**src/rtl/ob_match.sv**
```systemverilog
// rtl/ob_match.sv - order-book head matcher with trade and reject channels (optional stats: OB_MATCH_STATS_EN)

package bcd_pkg;
  // Four packed BCD digits; plain unsigned compare orders valid BCD numerically.
  typedef logic [15:0] price_t;
endpackage

package ob_pkg;
  typedef logic [7:0]  uid_t;
  typedef logic [15:0] quantity_t;
  typedef struct packed {
    uid_t            uid;
    bcd_pkg::price_t price;
    quantity_t       quantity;
  } table_t;
endpackage

module ob_match
  import ob_pkg::*;
(
`ifdef OB_MATCH_STATS_EN
  output logic [31:0]     trade_cnt_r,
  output logic [31:0]     rej_cnt_r,
`endif
  input  logic            clk,
  input  logic            rst,
  input  logic            match_en,
  input  logic            bid_head_vld_r,
  input  logic            ask_head_vld_r,
  input  table_t          bid_head_r,
  input  table_t          ask_head_r,
  output logic            bid_head_pop,
  output logic            ask_head_pop,
  output logic            bid_head_upt,
  output logic            ask_head_upt,
  output table_t          bid_head_upt_tbl,
  output table_t          ask_head_upt_tbl,
  input  logic            bid_reject_vld_r,
  input  logic            ask_reject_vld_r,
  input  table_t          bid_reject_r,
  input  table_t          ask_reject_r,
  output logic            bid_reject_pop,
  output logic            ask_reject_pop,
  output logic            trade_vld,
  input  logic            trade_rdy,
  output uid_t            trade_bid_uid,
  output uid_t            trade_ask_uid,
  output bcd_pkg::price_t trade_price,
  output quantity_t       trade_qty,
  output logic            rej_vld,
  input  logic            rej_rdy,
  output logic            rej_is_ask,
  output table_t          rej_tbl,
  output logic            busy
);

  typedef enum logic [1:0] {IDLE, TRADE, SETTLE} state_t;

  state_t    r_state;
  table_t    r_bid;
  table_t    r_ask;
  quantity_t r_trade_qty;
  logic      r_ask_rej_pop_d;
  logic      r_bid_rej_pop_d;

  logic      w_cross;
  logic      w_trade_hs;
  logic      w_bid_gt;
  logic      w_ask_gt;
  quantity_t w_bid_rem;
  quantity_t w_ask_rem;
  logic      w_zero_upt;
  logic      w_ask_rej_av;
  logic      w_bid_rej_av;
  logic      w_rej_vld;
  logic      w_rej_hs;

  assign w_cross = match_en & bid_head_vld_r & ask_head_vld_r &
                   (bid_head_r.price >= ask_head_r.price);

  // Match FSM: snapshot both heads on entry to TRADE, hold until handshake, settle one cycle.
  always_ff @(posedge clk or negedge rst) begin
    if (!rst) begin
      r_state     <= IDLE;
      r_bid       <= '0;
      r_ask       <= '0;
      r_trade_qty <= '0;
    end else begin
      case (r_state)
        IDLE: begin
          if (w_cross) begin
            r_state     <= TRADE;
            r_bid       <= bid_head_r;
            r_ask       <= ask_head_r;
            r_trade_qty <= (bid_head_r.quantity < ask_head_r.quantity) ?
                           bid_head_r.quantity : ask_head_r.quantity;
          end
        end
        TRADE: begin
          if (trade_rdy) r_state <= SETTLE;
        end
        SETTLE: r_state <= IDLE;
        default: r_state <= IDLE;
      endcase
    end
  end

  assign trade_vld     = (r_state == TRADE);
  assign trade_bid_uid = r_bid.uid;
  assign trade_ask_uid = r_ask.uid;
  assign trade_price   = r_ask.price;
  assign trade_qty     = r_trade_qty;

  // Head actions fire only in the handshake cycle; the larger side is updated, the rest popped.
  assign w_trade_hs = (r_state == TRADE) & trade_rdy;
  assign w_bid_gt   = r_bid.quantity > r_ask.quantity;
  assign w_ask_gt   = r_ask.quantity > r_bid.quantity;
  assign w_bid_rem  = r_bid.quantity - r_trade_qty;
  assign w_ask_rem  = r_ask.quantity - r_trade_qty;

  assign bid_head_pop = w_trade_hs & ~w_bid_gt;
  assign ask_head_pop = w_trade_hs & ~w_ask_gt;
  assign bid_head_upt = w_trade_hs & w_bid_gt;
  assign ask_head_upt = w_trade_hs & w_ask_gt;

  assign bid_head_upt_tbl = {r_bid.uid, r_bid.price, w_bid_rem};
  assign ask_head_upt_tbl = {r_ask.uid, r_ask.price, w_ask_rem};

  // An update leaving zero quantity would mean the min() selection is broken.
  assign w_zero_upt = (bid_head_upt & (w_bid_rem == '0)) | (ask_head_upt & (w_ask_rem == '0));

  // Flags impossible head actions: zero-quantity update, or pop and update on one table.
  a_head_action_ok: assert property (@(posedge clk) disable iff (!rst)
    !w_zero_upt && !(bid_head_pop && bid_head_upt) && !(ask_head_pop && ask_head_upt));

  // The reject flags are registered in the tables, so mask a side for one cycle after its pop.
  always_ff @(posedge clk or negedge rst) begin
    if (!rst) begin
      r_ask_rej_pop_d <= 1'b0;
      r_bid_rej_pop_d <= 1'b0;
    end else begin
      r_ask_rej_pop_d <= ask_reject_pop;
      r_bid_rej_pop_d <= bid_reject_pop;
    end
  end

  assign w_ask_rej_av = ask_reject_vld_r & ~r_ask_rej_pop_d;
  assign w_bid_rej_av = bid_reject_vld_r & ~r_bid_rej_pop_d;
  assign w_rej_vld    = rst & (w_ask_rej_av | w_bid_rej_av);
  assign w_rej_hs     = w_rej_vld & rej_rdy;

  assign rej_vld        = w_rej_vld;
  assign rej_is_ask     = w_ask_rej_av;
  assign rej_tbl        = w_ask_rej_av ? ask_reject_r : bid_reject_r;
  assign ask_reject_pop = w_rej_hs & w_ask_rej_av;
  assign bid_reject_pop = w_rej_hs & ~w_ask_rej_av & w_bid_rej_av;

  assign busy = rst & ((r_state != IDLE) | w_cross);

`ifdef OB_MATCH_STATS_EN
  // Wrapping handshake counters for trades and rejects.
  always_ff @(posedge clk or negedge rst) begin
    if (!rst) begin
      trade_cnt_r <= '0;
      rej_cnt_r   <= '0;
    end else begin
      if (w_trade_hs) trade_cnt_r <= trade_cnt_r + 32'd1;
      if (w_rej_hs)   rej_cnt_r   <= rej_cnt_r + 32'd1;
    end
  end
`endif

endmodule

```
**config.mk**
```make
export PLATFORM = ihp-sg13g2
export DESIGN_NAME = ob_match
export DESIGN_NICKNAME = d
export VERILOG_FILES = /design/src/rtl/ob_match.sv
export SDC_FILE = /design/constraint.sdc
export NUM_CORES = 1
export LEC_CHECK = 0
export BUFFER_PORTS_ARGS = -buffer_cell sg13g2_buf_2
export CAP_MARGIN = 30
export CORE_ASPECT_RATIO = 0.8
export CORE_MARGIN = 25
export CORE_UTILIZATION = 55
export CTS_CLUSTER_DIAMETER = 30
export CTS_CLUSTER_SIZE = 5
export DETAILED_ROUTE_END_ITERATION = 8
export GPL_TIMING_DRIVEN = 1
export PLACE_DENSITY = 0.89
export SLEW_MARGIN = 20
export SYNTH_ARGS = -nofsm -noshare
export SYNTH_HDL_FRONTEND = slang
export SYNTH_SLANG_ARGS = --single-unit
```
**constraint.sdc**
```tcl
create_clock -name clk -period 4.4 [get_ports clk]
set_input_delay 0.44 -clock clk [delete_from_list [all_inputs] [get_ports clk]]
set_output_delay 0.44 -clock clk [all_outputs]
set_load 0.01 [all_outputs]
```
# == Yosys cells after proc, flatten, opt, wreduce, memory -nomap -nowiden ==
# Cells that the tools add are included.
# classes
add_sub_neg,2
multipliers,0
div_mod_pow,0
magnitude_cmp,4
n_eq_ne,3
n_shift,0
muxes,5
bitwise,23
n_reduce_logical,4
# ops
cell,count
2-to-1 mux 40 bit,1
> comparator 16 bit,2
subtractor 16 bit,2
AND 1 bit,16
greater-or-equal comparator 16 bit,1
< comparator 16 bit,1
2-to-1 mux 16 bit,1
inverter 1 bit,5
2-to-1 mux 2 bit,2
case mux 2 bit (2 select lines),1
AND reduction 2 bit,2
"equality test 2 x 1 -> 1 bit, second input constant",1
logical NOT 2 bit,1
"!= test 2 x 1 -> 1 bit, second input constant",1
"!= test 2 bit, second input constant",1
bitwise OR 1 bit,2
nonzero test 2 bit,1
# word_totals
reg_bits,100
latchBits,0
ramBits,0
romBits,0
inputBits,169
out_inout_bits,178
wordCells,51
memories,0

# == Logic depth before layout (Yosys ltp) ==
# logic_depth
ltp_word,7
depth_mapped,15

# == Least setup slack after synthesis ==
# OpenSTA, ideal clock, no wires.
# synth_path
kind,register to output
startpoint,register r_trade_qty[3] (netlist: trade_qty[3])
endpoint,output port bid_head_upt_tbl[15] in the netlist's numbering
t_arrival_ps,1701
t_required_ps,3960
path_slack_ps,2259
stages_incl_launch_ff,14
path_buffers,1
path_cell_list,dfrbpq_1 -> buf_16 -> nand2b_1 -> o21ai_1 -> a21o_2 -> a221oi_1 -> or4_2 -> a221oi_1 -> nand2b_2 -> o21ai_1 -> a21oi_2 -> nand2_1 -> a21oi_1 -> xnor2_1
# synth_lines
element,line,source
start: declaration,62,quantity_t r_trade_qty;
start signal: assignment,95,r_trade_qty <= (bid_head_r.quantity < ask_head_r.quantity) ?
end: declaration,36,"output table_t bid_head_upt_tbl,"

==> flow_metrics.env <==
export IMPL_start_util_pct=56.6
export IMPL_rows=36
export IMPL_period_share_pct=65.5
export IMPL_leakagePower_nw=584
export IMPL_routed_wl_metal4_um=923
export IMPL_wl_metal2_um=18600
export IMPL_grt_pass1_vias=6740
export IMPL_hold_path_class="flip-flop to flip-flop"
export IMPL_dieArea_um2=42500
export IMPL_die_h_um=190
export IMPL_cp_max_fo=8
export IMPL_postCtsHoldBufs=0
export IMPL_fin_crit_ns=2.88
export IMPL_final_cell_mix="346 x buf_2, 150 x mux2_1, 100 x dfrbpq_1"
export IMPL_hold_viol_final=0
export IMPL_cts_sink_count=100
export IMPL_htree_levels=4
export IMPL_grt_pass1_wl_um=53600
export IMPL_path_clk_slew_ns=0.03
export IMPL_violations="fanout limit"
export IMPL_fanout_violations=1
export IMPL_drv_cap=0
export IMPL_criticalPathCategory="flip-flop to output port"
export IMPL_areaGrowthSynthToFinish_pct=21.9
export IMPL_synth_area_um2=13400
export IMPL_holdCritStartpoint="bid_head_upt_tbl[26]"
export IMPL_grtUsageTotal_pct=11.3
export IMPL_taps=0
export IMPL_finClkSkew_ns=0.00382
export IMPL_arrival_ns=2.44
export IMPL_powerDensity_nw_per_um2=273
export IMPL_antenna_found_initial=0
export IMPL_clock_path_buffers=2
export IMPL_multi_input_area_um2=6900
export IMPL_final_setup_viol_count=0
export IMPL_cts_root_buf="buf_8"
export IMPL_end_kind="output port"
export IMPL_ys_seq_area_share_pct=36.6
export IMPL_viasPerCell=5.95
export IMPL_gp_congestion=0.756
export IMPL_grt_ovfl_total=0
export IMPL_syn_avg_cell_area_um2=16.1
export IMPL_mostFrequentLayoutCell="buf_2"
export IMPL_die_x_um=224
export IMPL_place_ws_ns=1.65
export IMPL_max_freq_ghz=0.347
export IMPL_rsz0062_at_grt="false"
export IMPL_routed_wl_um=37600
export IMPL_ant_nets=0
export IMPL_cts_tree="done"
export IMPL_tightest_slew_ns=0.557
export IMPL_ios=347
export IMPL_synth_nets=998
export IMPL_synth_cell_types=39
export IMPL_port_buffers=346
export IMPL_worstSetupStartpoint="trade_qty[3]"
export IMPL_numCtsBuffers=17
export IMPL_fill_cells=1134
export IMPL_ir_drop_mv=6.01
export IMPL_synth_seq_cells=100
export IMPL_n_antenna_cell=0
export IMPL_seq_area_um2=4900
export IMPL_wl_per_cell_um=33.5
export IMPL_vias=6673
export IMPL_netlist_instances=829
export IMPL_yosysWarnings=1
export IMPL_cp_start_kind="flip-flop"
export IMPL_drt_iter0_markers=454
export IMPL_drt_first_pass_iters=5
export IMPL_drc=0
export IMPL_required_ns=3.96
export IMPL_dpl_hpwl_um=32400
export IMPL_max_slew_margin_pct=77.8
export IMPL_r2r_start="r_state[0]"
export IMPL_post_cts_resized=0
export IMPL_clk_latency_ns=0.29
export IMPL_worst_slack_ns=1.52
export IMPL_slew_violations=0
export IMPL_layout_nets=1280
export IMPL_wl_metal3_um=17900
export IMPL_post_cts_repair_setup_buffers=0
export IMPL_tns_ns=0
export IMPL_run_status="complete, but fails checks"
export IMPL_grt_max_degree=17
export IMPL_drive_gt1_share_pct=34.6
export IMPL_core_region_area_um2=23600
export IMPL_highest_signal_layer="Metal5"
==> critical path, cell delays in order, from the launching register on <==
cell and delay [ns]:
dfrbpq_1 0.25, nand2b_1 0.15, o21ai_1 0.16, a221oi_1 0.12
o21ai_1 0.10, a22oi_1 0.11, nor4_1 0.34, and2_1 0.21
o21ai_1 0.10, a21oi_2 0.12, nand2_1 0.11, a21oi_1 0.13
xnor2_1 0.12, buf_2 0.11
==> per-layer routing <==
metal   up-vias  global-route usage [%]
Metal1     3382                       -
Metal2     3121                    26.1
Metal3      158                    19.2
Metal4       12                   0.389
Metal5        -                   0.194
==> stage by stage <==
step                instance area [um^2]  cells  hold slack, ns  total power [W]  util, %
floorplan                          13400    829           0.297          0.00302        -
global placement                   15500   1092           0.309          0.00359     65.5
detailed placement                 15500   1092           0.309          0.00364     65.5
CTS                                16300   1121           0.314          0.00448     69.0
global route                       16300   1121           0.308          0.00469     69.0
finish                             16300   1121           0.314          0.00446     69.0
==> synthesized netlist by cell type <==
cell type / count / area, um^2
mux2_2: 1 / 20.0
or2_2: 1 / 10.9
a221oi_1: 15 / 218
a21oi_1: 30 / 272
nand2b_1: 48 / 435
nor2_2: 1 / 10.9
nor4_2: 1 / 21.8
buf_2: 12 / 109
o21ai_1: 36 / 327
nand2_2: 2 / 21.8
nand4_1: 9 / 98.0
buf_1: 97 / 704
nor2b_2: 2 / 25.4
nand2_1: 54 / 392
xnor2_1: 39 / 566
mux2_1: 150 / 2720
nand3b_1: 7 / 88.9
and4_1: 3 / 43.5
buf_4: 4 / 58.1
nand3_1: 12 / 109
inv_2: 4 / 29.0
a21oi_2: 3 / 43.5
nor3_2: 1 / 16.3
nor4_1: 8 / 87.1
a21o_2: 1 / 14.5
nor2b_1: 22 / 200
buf_16: 5 / 227
nor3_1: 9 / 81.6
nor2_1: 44 / 319
inv_1: 36 / 196
a22oi_1: 9 / 97.6
xor2_1: 18 / 261
or4_2: 1 / 16.3
nand2b_2: 7 / 102
dfrbpq_1: 100 / 4900
buf_8: 11 / 259
a21o_1: 8 / 102
and3_1: 4 / 50.8
and2_1: 14 / 127
==> flip-flops by register name, indices dropped and copies added (netlist names) <==
| register | count |
|---|---|
| bid_head_upt_tbl | 16 |
| r_ask | 16 |
| r_ask_rej_pop_d | 1 |
| r_bid | 16 |
| r_bid_rej_pop_d | 1 |
| r_state | 2 |
| trade_ask_uid | 8 |
| trade_bid_uid | 8 |
| trade_price | 16 |
| trade_qty | 16 |
==> power breakdown <==
group,internal [W],switching [W]
Combinational,0.000907,0.000937
Sequential,0.00158,0.000202
Clock,0.000552,0.000279
==> logic make-up after synthesis <==
kind of cell	count (synthesis)	synth area share, %
AND/OR/NAND/NOR	250	16.9
buffers and inverters	169	11.8
multiplexers	151	20.5
AO/OA/AOI/OAI	102	8.02
flip-flops	100	36.6
XOR/XNOR	57	6.18
==> layout make-up <==
| class | instances | area share, % |
|---|---|---|
| Clock buffer | 17 | 4.59 |
| Clock inverter | 12 | 0.400 |
| Inverter | 40 | 1.38 |
| Multi-Input combinational cell | 560 | 42.3 |
| Sequential cell | 100 | 30.0 |
| Timing Repair Buffer | 392 | 21.3 |
==> path summary, 6_finish.rpt <==
path / endpoint / slack (ns) / cells past startpoint
worst max register to register: r_ask[6] / 2.92 / 6
max in group asynchronous: trade_price[10] / 2.78 / 6
worst max-delay path: bid_head_upt_tbl[15] / 1.52 / 13
worst min-delay path: bid_head_upt_tbl[26] / 0.31 / 1
min in group asynchronous: trade_ask_uid[4] / 0.38 / 1
worst min register to register: bid_head_upt_tbl[26] / 0.31 / 1
No activity file was read; power rests on OpenSTA's default activity.
